--- config.mk ---
export PLATFORM = ihp-sg13g2
export DESIGN_NAME = microcode_sequencer
export DESIGN_NICKNAME = d
export VERILOG_FILES = /design/src/rtl/microcode_sequencer.sv
export SDC_FILE = /design/constraint.sdc
export NUM_CORES = 1
export LEC_CHECK = 0
export ABC_AREA = 1
export BUFFER_PORTS_ARGS = -buffer_cell sg13g2_buf_4
export CAP_MARGIN = 10
export CORE_UTILIZATION = 47
export DETAILED_ROUTE_END_ITERATION = 10
export PLACE_DENSITY = 0.82
export REMOVE_ABC_BUFFERS = 1
export SLEW_MARGIN = 20
export SYNTH_ARGS = -nofsm -noshare
export SYNTH_HDL_FRONTEND = slang
export SYNTH_SLANG_ARGS = --single-unit
--- constraint.sdc ---
create_clock -name HCLK -period 0.9 [get_ports HCLK]
set_input_delay 0.045 -clock HCLK [delete_from_list [all_inputs] [get_ports HCLK]]
set_output_delay 0.045 -clock HCLK [all_outputs]
set_load 0.05 [all_outputs]
--- src/rtl/microcode_sequencer.sv ---
// microcode_sequencer: replays a range of a synchronous micro-code ROM.
// After a rising edge of ena it walks the ROM from s_addr to e_addr inclusive,
// wrapping modulo 2^AW. Each byte goes to the execution unit over a
// valid/ready handshake. The last accepted byte is kept on indata so the
// controller can read it back.
module microcode_sequencer #(
  parameter int AW = 8,
  parameter int DW = 8
) (
  input  logic          HCLK,
  input  logic          HRESETn,
  input  logic [AW-1:0] s_addr,
  input  logic [AW-1:0] e_addr,
  input  logic          ena,
  output logic [AW-1:0] rom_addr,
  input  logic [DW-1:0] rom_rdata,
  output logic [DW-1:0] uop_data,
  output logic          uop_valid,
  input  logic          uop_ready,
  output logic [DW-1:0] indata,
  output logic          busy,
  output logic          done
);

  // FWAIT covers the one-cycle read latency of the synchronous ROM.
  typedef enum logic [2:0] {
    S_IDLE,
    S_FETCH,
    S_FWAIT,
    S_OUT,
    S_DONE
  } state_t;

  state_t        state_q, state_d;
  logic [AW-1:0] pc_q, pc_d;
  logic [AW-1:0] end_q, end_d;
  logic          ena_q;
  logic [DW-1:0] uop_data_q, uop_data_d;
  logic          uop_valid_q, uop_valid_d;
  logic [DW-1:0] indata_q, indata_d;
  logic          busy_q, busy_d;
  logic          done_q, done_d;

  logic start;
  logic handshake;

  // A run starts only on a rising edge of ena, so holding ena high never re-runs the range.
  assign start     = ena & ~ena_q;
  assign handshake = uop_valid_q & uop_ready;

  // Next-state and next-output logic for the sequencer FSM.
  always_comb begin
    // NOTE: every variable gets a default first, so no path through the case leaves it unassigned and infers a latch.
    state_d    = state_q;
    pc_d       = pc_q;
    end_d      = end_q;
    uop_data_d = uop_data_q;
    indata_d   = indata_q;

    unique case (state_q)
      S_IDLE: begin
        if (start) begin
          // The range is captured here; later s_addr/e_addr changes do not affect the run.
          pc_d    = s_addr;
          end_d   = e_addr;
          state_d = S_FETCH;
        end
      end
      S_FETCH: begin
        state_d = ena ? S_FWAIT : S_IDLE;
      end
      S_FWAIT: begin
        if (!ena) begin
          state_d = S_IDLE;
        end else begin
          uop_data_d = rom_rdata;
          state_d    = S_OUT;
        end
      end
      S_OUT: begin
        if (handshake) begin
          // An accepted uop always updates indata, even when ena drops in the same cycle.
          indata_d = uop_data_q;
          if (!ena) begin
            state_d = S_IDLE;
          end else if (pc_q == end_q) begin
            state_d = S_DONE;
          end else begin
            pc_d    = pc_q + 1'b1;
            state_d = S_FETCH;
          end
        end else if (!ena) begin
          // Abort: valid drops without a handshake.
          state_d = S_IDLE;
        end
      end
      S_DONE: begin
        if (!ena) state_d = S_IDLE;
      end
      default: state_d = S_IDLE;
    endcase

    // Status outputs are registered, so they are decoded from the next state.
    uop_valid_d = (state_d == S_OUT);
    busy_d      = (state_d == S_FETCH) || (state_d == S_FWAIT) || (state_d == S_OUT);
    done_d      = (state_d == S_DONE);
  end

  // State, pc and output registers.
  always_ff @(posedge HCLK or negedge HRESETn) begin
    // NOTE: async active-low reset clears every flop; non-blocking assignments keep all of them updating on the same edge.
    if (!HRESETn) begin
      state_q     <= S_IDLE;
      pc_q        <= '0;
      end_q       <= '0;
      ena_q       <= 1'b0;
      uop_data_q  <= '0;
      uop_valid_q <= 1'b0;
      indata_q    <= '0;
      busy_q      <= 1'b0;
      done_q      <= 1'b0;
    end else begin
      state_q     <= state_d;
      pc_q        <= pc_d;
      end_q       <= end_d;
      ena_q       <= ena;
      uop_data_q  <= uop_data_d;
      uop_valid_q <= uop_valid_d;
      indata_q    <= indata_d;
      busy_q      <= busy_d;
      done_q      <= done_d;
    end
  end

  // The ROM address always follows pc, including in IDLE and DONE.
  assign rom_addr  = pc_q;
  assign uop_data  = uop_data_q;
  assign uop_valid = uop_valid_q;
  assign indata    = indata_q;
  assign busy      = busy_q;
  assign done      = done_q;

endmodule

--- ihp-sg13g2_excerpts/config.mk ---
# From ihp-sg13g2/config.mk (excerpt)
# The design's config.mk overrides what is set with ?=.
export DONT_USE_CELLS += \
sg13g2_lgcp_1 \
sg13g2_sighold \
sg13g2_slgcp_1 \
sg13g2_dfrbp_2
export IO_PLACER_V ?= Metal2
export IO_PLACER_H ?= Metal3
export MIN_ROUTING_LAYER    ?= Metal2
export MAX_ROUTING_LAYER    ?= Metal5
--- ihp-sg13g2_excerpts/tech.lef ---
# From ihp-sg13g2/lef/sg13g2_tech.lef (excerpt)
LAYER Metal1
  TYPE ROUTING ;
  DIRECTION HORIZONTAL ;
  PITCH 0.42 ;
  WIDTH 0.16 ;
END Metal1
LAYER Metal2
  TYPE ROUTING ;
  DIRECTION VERTICAL ;
  PITCH 0.48 ;
  WIDTH 0.20 ;
END Metal2
LAYER Metal3
  TYPE ROUTING ;
  DIRECTION HORIZONTAL ;
  PITCH 0.42 ;
  WIDTH 0.20 ;
END Metal3
LAYER Metal4
  TYPE ROUTING ;
  DIRECTION VERTICAL ;
  PITCH 0.48 ;
  WIDTH 0.20 ;
END Metal4
LAYER Metal5
  TYPE ROUTING ;
  DIRECTION HORIZONTAL ;
  PITCH 0.42 ;
  WIDTH 0.20 ;
END Metal5
# From ihp-sg13g2/lef/sg13g2_stdcell.lef (excerpt)
SITE CoreSite
  CLASS CORE ;
  SIZE 0.48 BY 3.78 ;
END CoreSite
--- ihp-sg13g2_excerpts/setRC.tcl ---
# From ihp-sg13g2/setRC.tcl (excerpt)
# Resistance in kohm and capacitance in pF, per um of wire. Final timing uses extracted values instead.
set_layer_rc -layer Metal2 -resistance 2.53519E-03 -capacitance 1.69121E-04
set_layer_rc -layer Metal3 -resistance 1.54329E-03 -capacitance 1.82832E-04
set_layer_rc -layer Metal4 -resistance 6.31424E-04 -capacitance 1.66454E-04
set_layer_rc -layer Metal5 -resistance 6.84051E-04 -capacitance 8.57431E-05
set_wire_rc -signal -resistance 2.07259E-03 -capacitance 1.73072E-04
set_wire_rc -clock -resistance 2.48603E-03 -capacitance 1.44812E-04
--- ihp-sg13g2_excerpts/cells.lib ---
/* Parts of the Liberty data used for synthesis and timing (excerpt, values as in the source).
   Cells: for some kinds of gate, the type with the most instances after synthesis of run 1. It also
   covers part of the worst setup path after synthesis of run 1. Some of that path's arcs have their
   delay table, with only the index points near the path's slews and loads. Where several tables fit
   an arc's edges, the slowest sets its delay; tables that set no delay on this path are left out.
   Everything else is left out. */
/* ihp-sg13g2/lib/sg13g2_stdcell_typ_1p20V_25C.lib */
library (sg13g2_stdcell_typ_1p20V_25C) {
  delay_model : table_lookup;
  capacitive_load_unit (1,pf);
  leakage_power_unit : "1pW";
  time_unit : "1ns";
  voltage_unit : "1V";
  nom_temperature : 25;
  nom_voltage : 1.2;
  operating_conditions (sg13g2_stdcell_typ_1p20V_25C) {
    process : 1;
    temperature : 25;
    voltage : 1.2;
  }
  lu_table_template (TIMING_DELAY_7x7ds1) {
    variable_1 : input_net_transition;
    variable_2 : total_output_net_capacitance;
  }
  cell (sg13g2_a21oi_1) {
    area : 9.072;
    cell_leakage_power : 114.477;
    pin (Y) {
      direction : "output";
      function : "!((A1*A2)+B1)";
    }
    pin (A1) {
      direction : "input";
      capacitance : 0.00301392;
      rise_capacitance : 0.00298592;
      fall_capacitance : 0.00304192;
    }
    pin (A2) {
      direction : "input";
      capacitance : 0.00304949;
      rise_capacitance : 0.00309582;
      fall_capacitance : 0.00300316;
    }
    pin (B1) {
      direction : "input";
      capacitance : 0.00287829;
      rise_capacitance : 0.0029488;
      fall_capacitance : 0.00280779;
    }
  }
  cell (sg13g2_buf_8) {
    area : 23.5872;
    pin (X) {
      direction : "output";
      function : "A";
      timing () {
        related_pin : "A";
        timing_sense : positive_unate;
        timing_type : combinational;
        cell_fall (TIMING_DELAY_7x7ds1) {
          index_1 ("0.0186, 0.0966");
          index_2 ("0.001, 0.1872");
          values ( \
            "0.0630408, 0.128584", \
            "0.100198, 0.166951" \
          );
        }
      }
    }
    pin (A) {
      direction : "input";
      capacitance : 0.00856578;
      rise_capacitance : 0.00870885;
      fall_capacitance : 0.00842272;
    }
  }
  cell (sg13g2_dfrbpq_1) {
    area : 48.9888;
    cell_leakage_power : 510.516;
    pin (Q) {
      direction : "output";
      function : "IQ";
      timing () {
        related_pin : "CLK";
        timing_sense : non_unate;
        timing_type : rising_edge;
        cell_rise (TIMING_DELAY_7x7ds1) {
          index_1 ("0.0186, 0.0966");
          index_2 ("0.039, 0.0648, 0.108, 0.18");
          values ( \
            "0.264872, 0.336742, 0.456284, 0.655461", \
            "0.303134, 0.374646, 0.494267, 0.693571" \
          );
        }
      }
    }
    pin (CLK) {
      direction : "input";
      capacitance : 0.00276968;
      rise_capacitance : 0.00296935;
      fall_capacitance : 0.00253673;
    }
    pin (D) {
      direction : "input";
      capacitance : 0.00141962;
      rise_capacitance : 0.00140953;
      fall_capacitance : 0.00142972;
    }
    pin (RESET_B) {
      direction : "input";
      capacitance : 0.00508666;
      rise_capacitance : 0.00509659;
      fall_capacitance : 0.00507838;
    }
    ff (IQ,IQN) {
      clear : "RESET_B'";
      clocked_on : "CLK";
      next_state : "D";
    }
  }
  cell (sg13g2_inv_1) {
    area : 5.4432;
    cell_leakage_power : 63.0032;
    pin (Y) {
      direction : "output";
      function : "!(A)";
    }
    pin (A) {
      direction : "input";
      capacitance : 0.00286745;
      rise_capacitance : 0.0029192;
      fall_capacitance : 0.00281571;
    }
  }
  cell (sg13g2_nand2_1) {
    area : 7.2576;
    cell_leakage_power : 81.2456;
    pin (Y) {
      direction : "output";
      function : "!(A*B)";
    }
    pin (A) {
      direction : "input";
      capacitance : 0.00288593;
      rise_capacitance : 0.00292764;
      fall_capacitance : 0.00284422;
    }
    pin (B) {
      direction : "input";
      capacitance : 0.00297812;
      rise_capacitance : 0.00309603;
      fall_capacitance : 0.0028602;
    }
  }
  cell (sg13g2_nand2_2) {
    area : 10.8864;
    pin (Y) {
      direction : "output";
      function : "!(A*B)";
      timing () {
        related_pin : "A";
        timing_sense : negative_unate;
        timing_type : combinational;
        cell_fall (TIMING_DELAY_7x7ds1) {
          index_1 ("0.0186, 0.0966, 0.174");
          index_2 ("0.001, 0.0468, 0.078");
          values ( \
            "0.027759, 0.128487, 0.194985", \
            "0.0486642, 0.169885, 0.237191", \
            "0.0604594, 0.205843, 0.277278" \
          );
        }
      }
      timing () {
        related_pin : "B";
        timing_sense : negative_unate;
        timing_type : combinational;
        cell_fall (TIMING_DELAY_7x7ds1) {
          index_1 ("0.0186, 0.0966");
          index_2 ("0.001, 0.0468");
          values ( \
            "0.0335398, 0.133185", \
            "0.0573555, 0.170153" \
          );
        }
      }
    }
    pin (A) {
      direction : "input";
      capacitance : 0.00559162;
      rise_capacitance : 0.00568422;
      fall_capacitance : 0.00549903;
    }
    pin (B) {
      direction : "input";
      capacitance : 0.00571313;
      rise_capacitance : 0.00595231;
      fall_capacitance : 0.00547395;
    }
  }
  cell (sg13g2_nor2_1) {
    area : 7.2576;
    cell_leakage_power : 82.9235;
    pin (Y) {
      direction : "output";
      function : "!(A+B)";
    }
    pin (A) {
      direction : "input";
      capacitance : 0.00304068;
      rise_capacitance : 0.00301218;
      fall_capacitance : 0.00306918;
    }
    pin (B) {
      direction : "input";
      capacitance : 0.00291906;
      rise_capacitance : 0.00299277;
      fall_capacitance : 0.00284534;
    }
  }
  cell (sg13g2_nor2_2) {
    area : 10.8864;
    pin (Y) {
      direction : "output";
      function : "!(A+B)";
      timing () {
        related_pin : "A";
        timing_sense : negative_unate;
        timing_type : combinational;
        cell_rise (TIMING_DELAY_7x7ds1) {
          index_1 ("0.0186, 0.0966");
          index_2 ("0.001, 0.0234");
          values ( \
            "0.0393946, 0.106203", \
            "0.0627281, 0.136898" \
          );
        }
      }
    }
    pin (A) {
      direction : "input";
      capacitance : 0.00580332;
      rise_capacitance : 0.0057576;
      fall_capacitance : 0.00584904;
    }
    pin (B) {
      direction : "input";
      capacitance : 0.00560432;
      rise_capacitance : 0.00575112;
      fall_capacitance : 0.00545751;
    }
  }
  cell (sg13g2_o21ai_1) {
    area : 9.072;
    pin (Y) {
      direction : "output";
      function : "!((A1+A2)*B1)";
      timing () {
        related_pin : "B1";
        timing_sense : negative_unate;
        timing_type : combinational;
        when : "(!A1 * A2)";
        cell_rise (TIMING_DELAY_7x7ds1) {
          index_1 ("0.0186, 0.0966");
          index_2 ("0.001, 0.0234");
          values ( \
            "0.0262113, 0.103863", \
            "0.049992, 0.147256" \
          );
        }
      }
    }
    pin (A1) {
      direction : "input";
      capacitance : 0.00337155;
      rise_capacitance : 0.00346418;
      fall_capacitance : 0.00327892;
    }
    pin (A2) {
      direction : "input";
      capacitance : 0.0033406;
      rise_capacitance : 0.00352754;
      fall_capacitance : 0.00315366;
    }
    pin (B1) {
      direction : "input";
      capacitance : 0.00320963;
      rise_capacitance : 0.00329962;
      fall_capacitance : 0.00311964;
    }
  }
  cell (sg13g2_xnor2_1) {
    area : 14.5152;
    pin (Y) {
      direction : "output";
      function : "!(A^B)";
      timing () {
        related_pin : "A";
        timing_sense : positive_unate;
        timing_type : combinational;
        when : "B";
        cell_rise (TIMING_DELAY_7x7ds1) {
          index_1 ("0.174, 0.3294");
          index_2 ("0.001, 0.0234");
          values ( \
            "0.125105, 0.195179", \
            "0.155739, 0.228027" \
          );
        }
      }
    }
    pin (A) {
      direction : "input";
      capacitance : 0.00562179;
      rise_capacitance : 0.00565498;
      fall_capacitance : 0.0055886;
    }
    pin (B) {
      direction : "input";
      capacitance : 0.00508831;
      rise_capacitance : 0.00510961;
      fall_capacitance : 0.00506701;
    }
  }
}
Yosys cells after proc, flatten, opt, wreduce, memory -nomap -nowiden
Cells that the tools add are included.
{ "word_totals": {"register_bits": 39, "in_bits": 28, "output_inout_bits": 27, "elab_cells": 47} }
{ "classes": {"add_sub_neg": 1, "eq_ne": 13, "muxes": 13, "n_bitwise": 3, "reduce_logical": 8} }
{ "op_table": {"columns": ["operator", "n"], "rows": [
  ["$mux W8", 4],
  ["$pmux W8 S2", 1],
  ["$mux W3", 5],
  ["$pmux W3 S5", 1],
  ["$eq A3 B2 Y1 const B", 4],
  ["$add A8 B1 Y8 const B", 1],
  ["$eq A8 B8 Y1", 1],
  ["$ne A2 B2 Y1 const B", 4],
  ["$eq A3 B1 Y1 const B", 2],
  ["$eq A3 B3 Y1 const B", 2],
  ["$reduce_and A2 Y1", 3],
  ["$reduce_and A5 Y1", 1],
  ["$mux W2", 2],
  ["$logic_not A3 Y1", 1],
  ["$and A1 B1 Y1", 2],
  ["$logic_or A1 B1 Y1", 2],
  ["$reduce_bool A2 Y1", 1],
  ["$not A1 Y1", 1]
]} }

Logic depth before layout (Yosys ltp)
Gate-level depths: netlist of run 1.
{ "depth": {"ltp_word": 8, "depth_mapped": 9, "mapped_depth_nobuf": 9} }

Least setup slack after synthesis of run 1
Ideal clock, no wire load.
{ "synth_timing": {"path_type": "register to register", "startpoint": "register pc_q[0] (netlist: rom_addr[0])", "endpoint": "register pc_q[0] (netlist: rom_addr[0])", "setup_time_ps": 122, "arrival_ps": 1034, "required_time_ps": 778, "setup_slack_ps": -255, "path_stages_with_launch": 10, "path_buffers": 1, "period_less_slack_ps": 1155, "cell_sequence": "dfrbpq_1 xnor2_1 nand2_1 nor2_2 nand2_2 nand3_1 nand2_2 buf_8 o21ai_1 nand2_1"} }
{ "synth_between": {"elab_chain_cells": 5, "elab_cells_between_ends": 8, "cone_classes": "add/sub: 1; eq/ne: 2; mux: 4; reduce/logical: 1"} }
{ "synth_lines": {"columns": ["element", "line", "source"], "rows": [
  ["start: declaration", "35", "logic [AW-1:0] pc_q, pc_d;"],
  ["start signal: assignment", "124", "pc_q <= pc_d;"],
  ["$add A8 B1 Y8", "89", "pc_d = pc_q + 1'b1;"],
  ["$mux W8", "86", "end else if (pc_q == end_q) begin"],
  ["$mux W8", "84", "if (!ena) begin"],
  ["$mux W8", "81", "if (handshake) begin"],
  ["$pmux W8 S2", "60", "unique case (state_q)"]
]} }
Parallel ways exist; a longest one is shown, timed or not. The select of a mux whose other input is x is not followed.
A chain may end at the register's enable or synchronous reset.

Worst setup path after layout of run 1
{ "layout_timing": {"startpoint": "register state_q[1]", "endpoint": "register pc_q[3] (netlist: rom_addr[3])"} }
{ "layout_between": {"elab_chain_cells": 3, "elab_cells_between_ends": 9, "cone_classes": "eq/ne: 5; mux: 1; reduce/logical: 3"} }
{ "layout_lines": {"columns": ["element", "line", "source"], "rows": [
  ["start: declaration", "34", "state_t state_q, state_d;"],
  ["start signal: assignment", "123", "state_q <= state_d;"],
  ["$eq A3 B2 Y1 or $logic_not A3 Y1 (tied branches)", "60", null],
  ["$ne A2 B2 Y1 (no line) or $reduce_bool A2 Y1 (tied branches)", null, null],
  ["$reduce_and A5 Y1 (no line)", null, null]
]} }
Parallel ways exist; a longest one is shown, timed or not.

Use of the excerpt's cells after synthesis of run 1
{ "synth_cell_usage": {"columns": ["lib_cell", "n", "area_um2"], "rows": [
  ["dfrbpq_1", 38, 1861.6],
  ["inv_1", 24, 130.6],
  ["nand2_1", 23, 166.9],
  ["nor2_1", 22, 159.7],
  ["a21oi_1", 19, 172.4],
  ["o21ai_1", 11, 99.8],
  ["xnor2_1", 9, 130.6],
  ["nand2_2", 6, 65.3],
  ["nor2_2", 4, 43.5],
  ["buf_8", 3, 70.8],
  ["types not in the excerpt (14)", 36, 413.6],
  ["total", 195, 3314.9]
]} }

Cell delays on the worst setup path before layout of run 1
Ideal clock, no wire load.
{ "synth_path_start": {"path_type": "register to register", "launch_clock_arrival_ns": 0.0000} }
{ "synth_path_arcs": {"columns": ["lib_cell", "pins", "edges", "input_slew_ns", "fanout", "load_cap_pF", "arc_delay_ns", "t_out_ns"], "rows": [
  ["dfrbpq_1", "CLK to Q", "rise to rise", 0.0000, 7, 0.0730, 0.3505, 0.3505],
  ["xnor2_1", "A to Y", "rise to rise", 0.3021, 1, 0.0029, 0.1565, 0.5071],
  ["nand2_1", "A to Y", "rise to fall", 0.0864, 1, 0.0058, 0.0738, 0.5808],
  ["nor2_2", "A to Y", "fall to rise", 0.0568, 1, 0.0060, 0.0664, 0.6473],
  ["nand2_2", "B to Y", "rise to fall", 0.0489, 3, 0.0085, 0.0600, 0.7073],
  ["nand3_1", "A to Y", "fall to rise", 0.0464, 1, 0.0057, 0.0488, 0.7561],
  ["nand2_2", "A to Y", "rise to fall", 0.0446, 5, 0.0226, 0.0855, 0.8416],
  ["buf_8", "A to X", "fall to fall", 0.0845, 10, 0.0381, 0.1077, 0.9493],
  ["o21ai_1", "B1 to Y", "fall to rise", 0.0318, 1, 0.0029, 0.0372, 0.9865],
  ["nand2_1", "A to Y", "rise to fall", 0.0695, 1, 0.0014, 0.0470, 1.0335]
]} }
{ "synth_capture": {"arrival_ns": 1.0335, "required_time_ns": 0.7782, "setup_slack_ns": -0.2553} }

==> tab_implementation.tex, run 1 <==
\begin{tabular}{lr}
\hline
Metric & Value \\
\hline
\multicolumn{2}{l}{\textbf{Finish}} \\
\quad Post-layout utilization of the core & 77.34\% \\
\quad Area grow syn2layout & 54.68\% \\
\quad Share of final-layout standard cells stronger than drive strength 1 & 42.55\% \\
\quad ANT cells & 0 \\
\quad Layout fillers & 248 \\
\quad Number of nets in the final layout & 350 \\
\multicolumn{2}{l}{\textbf{Critical path}} \\
\quad Register-to-Register Path Depth & 10 \\
\quad Kind of start point of the critical path & flop \\
\quad Cell breakdown of the critical path & inv\_4 -> nor2\_2 -> nand2\_2 -> buf\_4 -> inv\_2 -> buf\_8 -> nand3\_1 -> o21ai\_1 -> nand2\_2 -> o21ai\_1 \\
\quad Data required, critical path & 1.00 ns \\
\quad Arr. time, crit path & 1.18 ns \\
\quad Origin of the critical flop-to-flop path & state\_q[1] \\
\quad Slowest Stage Delay on Critical Path & 0.21 ns \\
\quad Slowest library cell on the worst path & dfrbpq\_2 \\
\quad Worst Path Class, Setup & flop to flop \\
\quad Crit-path max FO & 7 \\
\quad Setup slack of the most critical reg-to-reg path & -0.19 ns \\
\quad Type of destination of the critical path & flop \\
\quad End of the worst register-to-register path & rom\_addr[3] \\
\multicolumn{2}{l}{\textbf{Synthesis}} \\
\quad Dominant combinational cell family by area after synthesis & simple AND/OR/NAND/NOR gates \\
\quad Post-synthesis instance total & 195 \\
\quad Sequential-to-total area share from yosys stat & 56.16\% \\
\quad Yosys synthesis warning count & 1 \\
\quad Count of distinct cell types in the synthesized netlist & 24 \\
\quad Register bit count reported by yosys & 38 \\
\quad Multiplexer area fraction after synthesis & 4.379\% \\
\quad Simple-gate share of the synthesized area & 19.16\% \\
\quad Average size of a mapped cell & 17.00 sq um \\
\quad Share of the synthesized netlist area taken by xor and xnor gates & 3.941\% \\
\quad Complex-gate fraction of the synthesized area & 8.921\% \\
\quad Cell area after synthesis & 3315 sq um \\
\multicolumn{2}{l}{\textbf{STA}} \\
\quad Fin Clk Skew & 0.006752 ns \\
\quad Setup repair after global routing missed its margin & yes \\
\quad Final Critical Period & 1.089 ns \\
\quad Final Hold Vio Count & 0 \\
\quad Max-fanout violation count & 0 \\
\quad Max Clk Rate & 918.3 MHz \\
\quad Final worst-path cycle share & 121.0\% \\
\quad Transition time at the pin with the least slew margin & 0.2459 ns \\
\quad Endpoints failing setup & 27 \\
\quad Max-slew violation count & 0 \\
\quad Worst-case headroom to the max-slew limit & 90.19\% \\
\quad Worst Slack Setup Final & -0.1889 ns \\
\multicolumn{2}{l}{\textbf{Route}} \\
\quad Via count & 1785 \\
\quad Drt drc & 0 \\
\quad Post-route Metal2 wirelength & 4654 um \\
\quad Total wire length & 8304 um \\
\quad Remaining antenna violation count & 0 \\
\quad Iteration count of the initial detailed-routing pass & 4 \\
\quad Metal3 routed WL & 2996 um \\
\quad DRC marker count from the first detailed-route iteration & 119 \\
\quad Metal4 wire len & 653 um \\
\quad Average wire length per cell after detail routing & 25.79 um \\
\quad Average via count per standard cell & 5.543 \\
\multicolumn{2}{l}{\textbf{GRT}} \\
\quad Total global routing overflow & 0 \\
\quad Global-route wire length before repair & 10810 um \\
\quad Pin count of the biggest net entering global routing & 9 \\
\quad Initial antenna violation count & 0 \\
\quad Combined global-route utilization of all metal layers & 7.016\% \\
\quad Vias in the first global route & 1677 \\
\multicolumn{2}{l}{\textbf{Power and ir drop}} \\
\quad Max VDD drop & 22.61 mV \\
\quad Total power per unit cell area & 1447 nW/um\^{}2 \\
\quad P\_leak & 149.1 nW \\
\multicolumn{2}{l}{\textbf{Worst hold path}} \\
\quad Hold Path Origin & e\_addr[6] \\
\quad Cell count of the worst hold path & 2 \\
\quad End point of the worst hold path & end\_q[6] \\
\quad Worst min-delay path category & input port to flop \\
\multicolumn{2}{l}{\textbf{Placement}} \\
\quad Final HPWL DP & 5138 um \\
\quad Count of input and output buffers & 54 \\
\quad Dpl ws & -0.08218 ns \\
\quad Final weighted congestion in routability-driven placement & 0.4586 \\
\multicolumn{2}{l}{\textbf{Clock tree}} \\
\quad Count of H-tree levels built during CTS & 3 \\
\quad CTS tree & done \\
\quad Clock input transition at the sequential cells of the worst setup and hold paths & 0.04 ns \\
\quad Maximum number of buffers from clock root to sink & 2 \\
\quad Clock tree root driver cell & buf\_4 \\
\quad Number of buffers created by CTS & 9 \\
\quad Number of clock sinks & 38 \\
\quad Worst-Skew Late Latency & 0.23 ns \\
\multicolumn{2}{l}{\textbf{Die}} \\
\quad Area of the die & 14160 sq um \\
\quad Row count & 21 \\
\quad Number of top-level design ports & 55 \\
\quad Core ar. & 6630 sq um \\
\quad Effective utilization at floorplan & 50.00\% \\
\quad DIE WIDTH & 119.0 um \\
\quad Die height & 119.0 um \\
\quad Tapcell count & 0 \\
\multicolumn{2}{l}{\textbf{Status}} \\
\quad Violated checks & setup timing \\
\quad Run status & complete, but fails checks \\
\multicolumn{2}{l}{\textbf{Job}} \\
\quad Total of max-cap violations & 0 \\
\hline
\end{tabular}
[how the worst max path moves through the flow]
stage / from / to / cells after the start
after floorplan: rom_addr[0] / rom_addr[0] / 9
after global placement: rom_addr[6] / rom_addr[5] / 8
after detailed placement: end_q[6] / rom_addr[5] / 8
after CTS: state_q[1] / rom_addr[7] / 9
after global routing: state_q[1] / rom_addr[3] / 10
final: state_q[1] / rom_addr[3] / 10
[synthesized netlist by cell type (all sizes together)]
library cell / number / area [sq um]
dfrbpq: 38 / 1862
nand2: 29 / 232.2
inv: 27 / 152.4
nor2: 26 / 203.2
a21oi: 19 / 172.4
nand3: 11 / 99.79
o21ai: 11 / 99.79
xnor2: 9 / 130.6
mux2: 8 / 145.2
buf: 6 / 94.35
nand2b: 3 / 32.66
nor2b: 2 / 18.14
nor3: 2 / 25.40
a21o: 1 / 12.70
a22oi: 1 / 10.85
and3: 1 / 12.70
nand4: 1 / 10.89
[report_power, final]
part | internal (W) | switching, W
clock network | 0.000373 | 0.000381
registers | 0.00325 | 0.000333
logic | 0.00132 | 0.00176
[registers in the layout, summed over array words and instances, names as in the netlist]
signal     flops
uop_data       8
end_q          8
indata         8
done           1
uop_valid      1
busy           1
ena_q          1
state_q        2
rom_addr       8
[critical path: cells and delay by family (launching register included)]
kind                   cells  cell delay, ns
flip-flops                 1            0.21
buffers and inverters      4            0.26
AO/OA/AOI/OAI              2            0.15
AND/OR/NAND/NOR            4            0.35
[layout make-up]
type	instances	area, sq um	share of cell area (%)
inverter	27	156.0	3.043
timing repair buffer	122	1624	31.67
sequential	38	1887	36.80
clock buffer	9	130.6	2.548
clock inverter	2	10.89	0.2123
multi-input combinational	124	1319	25.73
[kinds of logic after synthesis]
| family | Yosys count |
|---|---|
| simple gates | 75 |
| flops | 38 |
| buf+inv | 33 |
| compound gates | 32 |
| xor+xnor | 9 |
| mux | 8 |
[per-layer routing]
| metal | track usage [%] | part of all wire (%) | vias to the layer above |
|---|---|---|---|
| Metal2 | 18.84 | 56 | 795 |
| Metal4 | 0 | 7.9 | 0 |
| Metal3 | 10.29 | 36 | 83 |
| Metal1 | - | - | 907 |
| Metal5 | 0 | 0 | - |
[cell usage in the layout, fill, tap and decap left out, types with 2 or more instances in the layout]
cell type | synthesis | layout
dlygate4sd3_1 | 0 | 13
a21oi_2 | 0 | 8
dfrbpq_2 | 0 | 14
nand3_1 | 11 | 11
mux2_1 | 8 | 8
nor2_2 | 4 | 20
buf_2 | 1 | 5
inv_1 | 24 | 26
buf_8 | 3 | 7
dfrbpq_1 | 38 | 24
nand2_1 | 23 | 21
buf_16 | 0 | 2
buf_4 | 0 | 67
buf_1 | 2 | 37
nor2_1 | 22 | 6
a21oi_1 | 19 | 11
xnor2_1 | 9 | 9
inv_2 | 3 | 2
o21ai_1 | 11 | 11
nand2_2 | 6 | 8
nand2b_1 | 2 | 2
[stage by stage]
step	cells	power, W	area [sq um]	hold slack, ns	TNS [ns]
final	322	0.007419	5127	0.01484	-2.660
after global routing	322	0.007759	5127	-0.001271	-4.117
after CTS	311	0.007100	4828	0.001517	-0.6467
after detailed placement	290	0.006239	4424	0.1568	-0.6368
after global placement	290	0.006171	4424	0.1551	-0.2553
after floorplan	189	0.005069	3221	0.07723	-5.534
[repair_timing]
| item | in CTS | in global routing |
|---|---|---|
| hold endpoints to repair | 8 | 6 |
| setup buffers | 3 | 7 |
| setup endpoints to repair | 17 | 36 |
| hold buffers | 7 | 6 |
| gates resized for setup | 25 | 35 |
| pin swaps | 3 | 10 |
No activity file was read; power rests on OpenSTA's default activity.
==> run 2: changes to the inputs <==
Settings changed: BUFFER_PORTS_ARGS -buffer_cell sg13g2_buf_4 to default, CORE_UTILIZATION 47 to 55, DONT_BUFFER_PORTS from default to 1.
==> run 2 against run 1 <==
Net effect: the flow finishes with violations (fanout limit, setup timing); clock skew increased by 0.0024 ns; cell count is 5.6% lower; first-iteration DRC count rose by 55%; count of clock-buffer cells in the layout unchanged; setup slack got worse by 0.0097 ns; critical endpoint is now rom_addr[2]; largest power group unchanged.
==> tab_implementation.tex, run 2 (same netlist as run 1, synthesis figures left out) <==
\begin{tabular}{lr}
\hline
Metric & Value \\
\hline
\multicolumn{2}{l}{\textbf{Critical path}} \\
\quad Crit-path max FO & 8 \\
\quad Origin of the critical flop-to-flop path & end\_q[5] \\
\quad Kind of start point of the critical path & flop \\
\quad Type of destination of the critical path & flop \\
\quad Arr. time, crit path & 1.20 ns \\
\quad Register-to-Register Path Depth & 10 \\
\quad Data required, critical path & 1.01 ns \\
\quad Worst Path Class, Setup & flop to flop \\
\quad Setup slack of the most critical reg-to-reg path & -0.20 ns \\
\quad End of the worst register-to-register path & rom\_addr[2] \\
\multicolumn{2}{l}{\textbf{Worst hold path}} \\
\quad Hold Path Origin & s\_addr[6] \\
\quad Worst min-delay path category & input port to flop \\
\quad End point of the worst hold path & rom\_addr[6] \\
\quad Cell count of the worst hold path & 4 \\
\multicolumn{2}{l}{\textbf{Die}} \\
\quad Number of top-level design ports & 55 \\
\quad Effective utilization at floorplan & 56.74\% \\
\quad Tapcell count & 0 \\
\quad Core ar. & 5842 sq um \\
\quad Area of the die & 12690 sq um \\
\quad DIE WIDTH & 112.6 um \\
\quad Row count & 20 \\
\quad Die height & 112.6 um \\
\multicolumn{2}{l}{\textbf{Finish}} \\
\quad Area grow syn2layout & 41.98\% \\
\quad Commonest non-fill, non-tap cells in the layout & 64 x buf\_1, 27 x dfrbpq\_1, 24 x inv\_1, 24 x nor2\_2, 18 x dlygate4sd3\_1 \\
\quad Layout fillers & 181 \\
\quad Leading cell type in the layout, fill and taps excluded & buf\_1 \\
\quad Final non-filler cell total & 304 \\
\quad Number of nets in the final layout & 332 \\
\quad ANT cells & 0 \\
\quad Share of final-layout standard cells stronger than drive strength 1 & 31.25\% \\
\multicolumn{2}{l}{\textbf{Route}} \\
\quad DRC marker count from the first detailed-route iteration & 184 \\
\quad Remaining antenna violation count & 0 \\
\quad Via count & 1844 \\
\quad Total wire length & 8748 um \\
\quad Iteration count of the initial detailed-routing pass & 4 \\
\quad Average wire length per cell after detail routing & 28.78 um \\
\quad Drt drc & 0 \\
\quad Average via count per standard cell & 6.066 \\
\multicolumn{2}{l}{\textbf{Power and ir drop}} \\
\quad P\_leak & 121.7 nW \\
\quad Max VDD drop & 20.10 mV \\
\quad Total power per unit cell area & 1549 nW/um\^{}2 \\
\multicolumn{2}{l}{\textbf{GRT}} \\
\quad Pin count of the biggest net entering global routing & 39 \\
\quad Combined global-route utilization of all metal layers & 7.966\% \\
\quad Total global routing overflow & 0 \\
\quad Global-route wire length before repair & 10960 um \\
\quad GR Util Metal2 & 23.03\% \\
\quad Metal3 Track Usage GR & 10.43\% \\
\quad GR Metal4 Demand/Resource & 0\% \\
\quad Vias in the first global route & 1641 \\
\quad GRT busiest layer & Metal2 \\
\quad Initial antenna violation count & 0 \\
\multicolumn{2}{l}{\textbf{Placement}} \\
\quad Count of input and output buffers & 0 \\
\quad Final weighted congestion in routability-driven placement & 0.4609 \\
\quad Count of placed standard cells including taps & 254 \\
\quad Final HPWL DP & 4757 um \\
\quad Dpl ws & -0.1056 ns \\
\multicolumn{2}{l}{\textbf{STA}} \\
\quad Final Critical Period & 1.099 ns \\
\quad Final total negative setup slack & -2.729 ns \\
\quad Setup repair after global routing missed its margin & yes \\
\quad Worst-case headroom to the max-slew limit & 88.20\% \\
\quad Max Clk Rate & 910.3 MHz \\
\quad Max-slew violation count & 0 \\
\quad Fin Clk Skew & 0.009140 ns \\
\quad Transition time at the pin with the least slew margin & 0.2960 ns \\
\quad Final Hold Vio Count & 0 \\
\quad Final worst-path cycle share & 122.1\% \\
\quad Worst Slack Setup Final & -0.1986 ns \\
\quad Endpoints failing setup & 31 \\
\quad Max-fanout violation count & 1 \\
\multicolumn{2}{l}{\textbf{Clock tree}} \\
\quad Clock tree root driver cell & buf\_4 \\
\quad Number of clock sinks & 38 \\
\quad Worst-Skew Late Latency & 0.23 ns \\
\quad Count of H-tree levels built during CTS & 3 \\
\quad Clock input transition at the sequential cells of the worst setup and hold paths & 0.05 ns \\
\quad Maximum number of buffers from clock root to sink & 2 \\
\quad Number of buffers created by CTS & 9 \\
\quad CTS tree & done \\
\multicolumn{2}{l}{\textbf{Status}} \\
\quad Violated checks & fanout limit, setup timing \\
\quad Run status & complete, but fails checks \\
\multicolumn{2}{l}{\textbf{Job}} \\
\quad Total of max-cap violations & 0 \\
\hline
\end{tabular}
-- run 2: cell count changes in the layout (fill, tap and decap cells not counted), sizes merged --
cell         change
dlygate4sd3      +5
buf             -23
-- run 2: final cells by class --
| class | instances | area [sq um] | share of cell area (%) |
|---|---|---|---|
| timing repair buffer | 104 | 1158 | 24.60 |
| inverter | 27 | 174.2 | 3.701 |
| sequential | 38 | 1882 | 39.98 |
| clock inverter | 2 | 10.89 | 0.2313 |
| multi-input combinational | 124 | 1352 | 28.72 |
| clock buffer | 9 | 130.6 | 2.776 |
-- run 2: what timing repair did --
| action | in CTS | in global routing |
|---|---|---|
| hold endpoints to repair | 58 | 38 |
| pin swaps | 18 | 11 |
| hold buffers | 18 | 1 |
| setup endpoints to repair | 30 | 36 |
| setup buffers | 11 | 11 |
| resized for setup | 37 | 44 |
-- run 2: worst max path at each step --
stage          slack [ns]        start  cells past startpoint     endpoint
2_1_floorplan       -0.30  rom_addr[0]                      9  rom_addr[0]
3_3_place_gp        -0.08  rom_addr[1]                      8  rom_addr[6]
3_5_place_dp        -0.11  rom_addr[1]                      8  rom_addr[6]
4_1_cts             -0.11  rom_addr[0]                      7  rom_addr[7]
5_1_grt             -0.28     end_q[5]                     10  rom_addr[2]
6_report            -0.20     end_q[5]                     10  rom_addr[2]
-- run 2: metal layers --
layer / share of wire, % / up-vias / wire length (um)
Metal4: 9.5 / 0 / 828
Metal5: 0 / - / 0
Metal1: - / 872 / -
Metal2: 56 / 850 / 4865
Metal3: 35 / 122 / 3054
-- run 2: metrics by stage --
step                      utilization (%)  cell area (sq um)  total power [W]  hold WS (ns)
after detailed placement            63.85               3730         0.005815       0.07949
after global routing                80.56               4707         0.007586      0.009020
after floorplan                         -               3221         0.005069       0.07723
after CTS                           75.09               4387         0.006822      -0.07240
after global placement              63.85               3730         0.005732       0.07941
final                               80.56               4707         0.007290      0.009533
-- run 2: worst max-delay path: stages, from the launching register on --
cell,delay (ns)
dfrbpq_1,0.21
xnor2_1,0.10
nand2_1,0.08
nor2_2,0.08
nand2_2,0.07
nand3_1,0.07
nand2_2,0.08
buf_8,0.10
buf_16,0.08
nor2_2,0.06
a21oi_1,0.05
-- run 2: report_power, final --
part	internal, W	switching (W)
registers	0.00323	0.000313
clock network	0.000374	0.000415
logic	0.00112	0.00184
==> run 3: changes to the inputs <==
Settings changed: ABC_AREA 1 to default.
==> run 3 against run 2 <==
Net effect: the run still ends with fanout limit, setup timing unresolved; synthesized cell count is 18% lower; critical path depth is 4 lower; setup slack worse by 0.029 ns; cell count is 14% lower; worst hold slack better by 0.022 ns; non-clock buffer count is 8 lower; core utilization is 0.42 points lower; sequential cell count stayed put; clock power is 5.7% lower; via count is 9.3% lower; sequential power is 9.6% lower; synthesized area is 1.6% lower; critical endpoint is now rom_addr[7].
==> tab_implementation.tex, run 3 <==
\begin{tabular}{lr}
\hline
Metric & Value \\
\hline
\multicolumn{2}{l}{\textbf{Finish}} \\
\quad Commonest non-fill, non-tap cells in the layout & 60 x buf\_1, 35 x dfrbpq\_1, 24 x mux2\_1 \\
\quad Post-layout utilization of the core & 80.14\% \\
\quad Number of nets in the final layout & 288 \\
\quad Area grow syn2layout & 34.72\% \\
\quad Post-route design area & 4393 sq um \\
\quad ANT cells & 0 \\
\quad Leading cell type in the layout, fill and taps excluded & buf\_1 \\
\quad Layout fillers & 190 \\
\quad Share of final-layout standard cells stronger than drive strength 1 & 17.31\% \\
\multicolumn{2}{l}{\textbf{Synthesis}} \\
\quad Dominant combinational cell family by area after synthesis & simple AND/OR/NAND/NOR gates \\
\quad Average size of a mapped cell & 20.51 sq um \\
\quad Cell type contributing the most total cell area after synthesis & dfrbpq\_1 \\
\quad Count of distinct cell types in the synthesized netlist & 27 \\
\quad Leading post-synthesis cells by cell area & dfrbpq\_1 57\%, mux2\_1 13\%, o21ai\_1 3.9\% \\
\quad Yosys synthesis warning count & 1 \\
\quad Most instantiated library cell after synthesis & dfrbpq\_1 \\
\quad Share of the synthesized netlist area taken by xor and xnor gates & 3.562\% \\
\quad Simple-gate share of the synthesized area & 14.91\% \\
\quad Top\_reg\_cell synth & dfrbpq\_1 \\
\quad Sequential-to-total area share from yosys stat & 57.10\% \\
\quad Post-synthesis instance total & 159 \\
\quad Register bit count reported by yosys & 38 \\
\quad Top-area cell type share of the netlist area & 57.10\% \\
\quad Cell area after synthesis & 3260 sq um \\
\quad Complex-gate fraction of the synthesized area & 8.510\% \\
\quad Most instantiated cells after synthesis & 38 x dfrbpq\_1, 24 x mux2\_1, 14 x o21ai\_1 \\
\quad Multiplexer area fraction after synthesis & 13.36\% \\
\multicolumn{2}{l}{\textbf{Critical path}} \\
\quad Slowest Stage Delay on Critical Path & 0.23 ns \\
\quad Arr. time, crit path & 1.22 ns \\
\quad Kind of start point of the critical path & flop \\
\quad Data required, critical path & 0.99 ns \\
\quad Buf+Inv Stages, Crit Path & 1 \\
\quad Slowest library cell on the worst path & nor4\_2 \\
\quad Type of destination of the critical path & flop \\
\quad Crit-path max FO & 3 \\
\quad Setup slack of the most critical reg-to-reg path & -0.23 ns \\
\quad Worst Path Class, Setup & flop to flop \\
\quad Worst path top cell family by delay & compound AO/OA/AOI/OAI gates \\
\quad Cell breakdown of the critical path & xor2\_1 -> nor4\_2 -> a21oi\_2 -> buf\_2 -> o21ai\_1 -> a22oi\_1 \\
\multicolumn{2}{l}{\textbf{STA}} \\
\quad Endpoints failing setup & 36 \\
\quad Fin Clk Skew & 0.006543 ns \\
\quad Max-slew violation count & 0 \\
\quad Final Hold Slack & 0.03195 ns \\
\quad Transition time at the pin with the least slew margin & 0.3059 ns \\
\quad Final Critical Period & 1.127 ns \\
\quad Final Hold Vio Count & 0 \\
\quad Worst-case headroom to the max-slew limit & 87.80\% \\
\quad Setup repair after global routing missed its margin & yes \\
\quad Final worst-path cycle share & 125.3\% \\
\quad Max-fanout violation count & 1 \\
\quad Max Clk Rate & 887.0 MHz \\
\quad Worst Slack Setup Final & -0.2274 ns \\
\multicolumn{2}{l}{\textbf{Placement}} \\
\quad Final weighted congestion in routability-driven placement & 0.4984 \\
\quad Final HPWL DP & 5333 um \\
\quad Dpl ws & -0.2296 ns \\
\quad Post-placement cell area & 3723 sq um \\
\quad Count of input and output buffers & 0 \\
\multicolumn{2}{l}{\textbf{Die}} \\
\quad Area of the die & 12540 sq um \\
\quad Core ar. & 5481 sq um \\
\quad Row count & 19 \\
\quad Effective utilization at floorplan & 59.48\% \\
\quad Die height & 112.0 um \\
\quad DIE WIDTH & 112.0 um \\
\quad Number of top-level design ports & 55 \\
\quad Tapcell count & 0 \\
\multicolumn{2}{l}{\textbf{Route}} \\
\quad Via count & 1672 \\
\quad Total wire length & 7537 um \\
\quad Drt drc & 0 \\
\quad Average wire length per cell after detail routing & 28.99 um \\
\quad Iteration count of the initial detailed-routing pass & 4 \\
\quad Remaining antenna violation count & 0 \\
\quad DRC marker count from the first detailed-route iteration & 154 \\
\quad Average via count per standard cell & 6.431 \\
\multicolumn{2}{l}{\textbf{Worst hold path}} \\
\quad Worst min-delay path category & input port to async pin \\
\multicolumn{2}{l}{\textbf{Clock tree}} \\
\quad Clock tree root driver cell & buf\_4 \\
\quad Maximum number of buffers from clock root to sink & 2 \\
\quad Worst-Skew Late Latency & 0.22 ns \\
\quad CTS tree & done \\
\quad Number of clock sinks & 38 \\
\quad Clock input transition at the sequential cells of the worst setup and hold paths & 0.04 ns \\
\quad Count of H-tree levels built during CTS & 3 \\
\quad Number of buffers created by CTS & 9 \\
\multicolumn{2}{l}{\textbf{GRT}} \\
\quad Global-route wire length before repair & 11310 um \\
\quad Vias in the first global route & 1598 \\
\quad Initial antenna violation count & 0 \\
\quad Total global routing overflow & 0 \\
\quad Pin count of the biggest net entering global routing & 39 \\
\quad Combined global-route utilization of all metal layers & 8.355\% \\
\multicolumn{2}{l}{\textbf{Status}} \\
\quad Violated checks & fanout limit, setup timing \\
\quad Run status & complete, but fails checks \\
\multicolumn{2}{l}{\textbf{Power and ir drop}} \\
\quad Max VDD drop & 6.953 mV \\
\quad Final total power & 0.005793 W \\
\quad Total power per unit cell area & 1319 nW/um\^{}2 \\
\quad P\_leak & 108.9 nW \\
\multicolumn{2}{l}{\textbf{Job}} \\
\quad Total of max-cap violations & 0 \\
\hline
\end{tabular}
==> run 3: cell count changes after synthesis, moves of 6 or more <==
| cell | previous run | this run |
|---|---|---|
| mux2_1 | 8 | 24 |
| nand2_2 | 6 | 0 |
| nand2_1 | 23 | 10 |
| inv_1 | 24 | 6 |
| xor2_1 | 0 | 8 |
| a21oi_1 | 19 | 1 |
| nor2_1 | 22 | 5 |
| xnor2_1 | 9 | 0 |
==> run 3: layout make-up <==
type                       instances  area, sq um  share of cell area (%)
sequential                        38         1867                   42.50
multi-input combinational        109         1346                   30.65
timing repair buffer              96         1005                   22.88
clock buffer                       9        130.6                   2.974
inverter                           6        32.66                  0.7435
clock inverter                     2        10.89                  0.2478
==> run 3: report_power, final <==
part | switching (W) | internal (W) | total, W
registers | 0.000251 | 0.00296 | 0.00321
logic | 0.00117 | 0.000670 | 0.00184
clock network | 0.000371 | 0.000373 | 0.000744
total | 0.00179 | 0.00400 | 0.00579
==> run 3: cells by family after synthesis <==
| family | count (synthesis) |
|---|---|
| AND/OR/NAND/NOR | 51 |
| flip-flops | 38 |
| AO/OA/AOI/OAI | 26 |
| multiplexers | 24 |
| buffers and inverters | 12 |
| XOR/XNOR | 8 |
==> run 3: through the flow <==
stage          TNS, ns  std cells
2_1_floorplan   -6.671        153
3_3_place_gp    -2.087        214
3_5_place_dp    -3.913        214
4_1_cts         -3.004        251
5_1_grt         -6.633        260
6_report        -4.521        260
==> run 3: path summary, 6_finish.rpt <==
check                                  from          end  cells past startpoint
worst max-delay path            rom_addr[2]  rom_addr[7]                      6
worst min-delay path                HRESETn  rom_addr[1]                      1
worst max register to register  rom_addr[2]  rom_addr[7]                      6
worst min register to register    indata[0]    indata[0]                      1
max in group asynchronous           HRESETn    indata[3]                      1
min in group HCLK                 s_addr[4]  rom_addr[4]                      4
==> run 3: timing repair <==
action                                  in CTS  in global routing
pin swaps                                   16                 14
hold endpoints to repair                    58                 38
endpoints found under the setup margin      36                 36
resized for setup                           12                  5
hold buffers                                19                  1
setup buffers                                7                  8
==> run 3: routing by layer <==
layer / vias to the layer above / global-route usage [%] / wire length, um
Metal5: - / 0 / 0
Metal4: 0 / 0.2683 / 472
Metal3: 87 / 12.12 / 2938
Metal2: 789 / 22.35 / 4125
Metal1: 796 / - / -
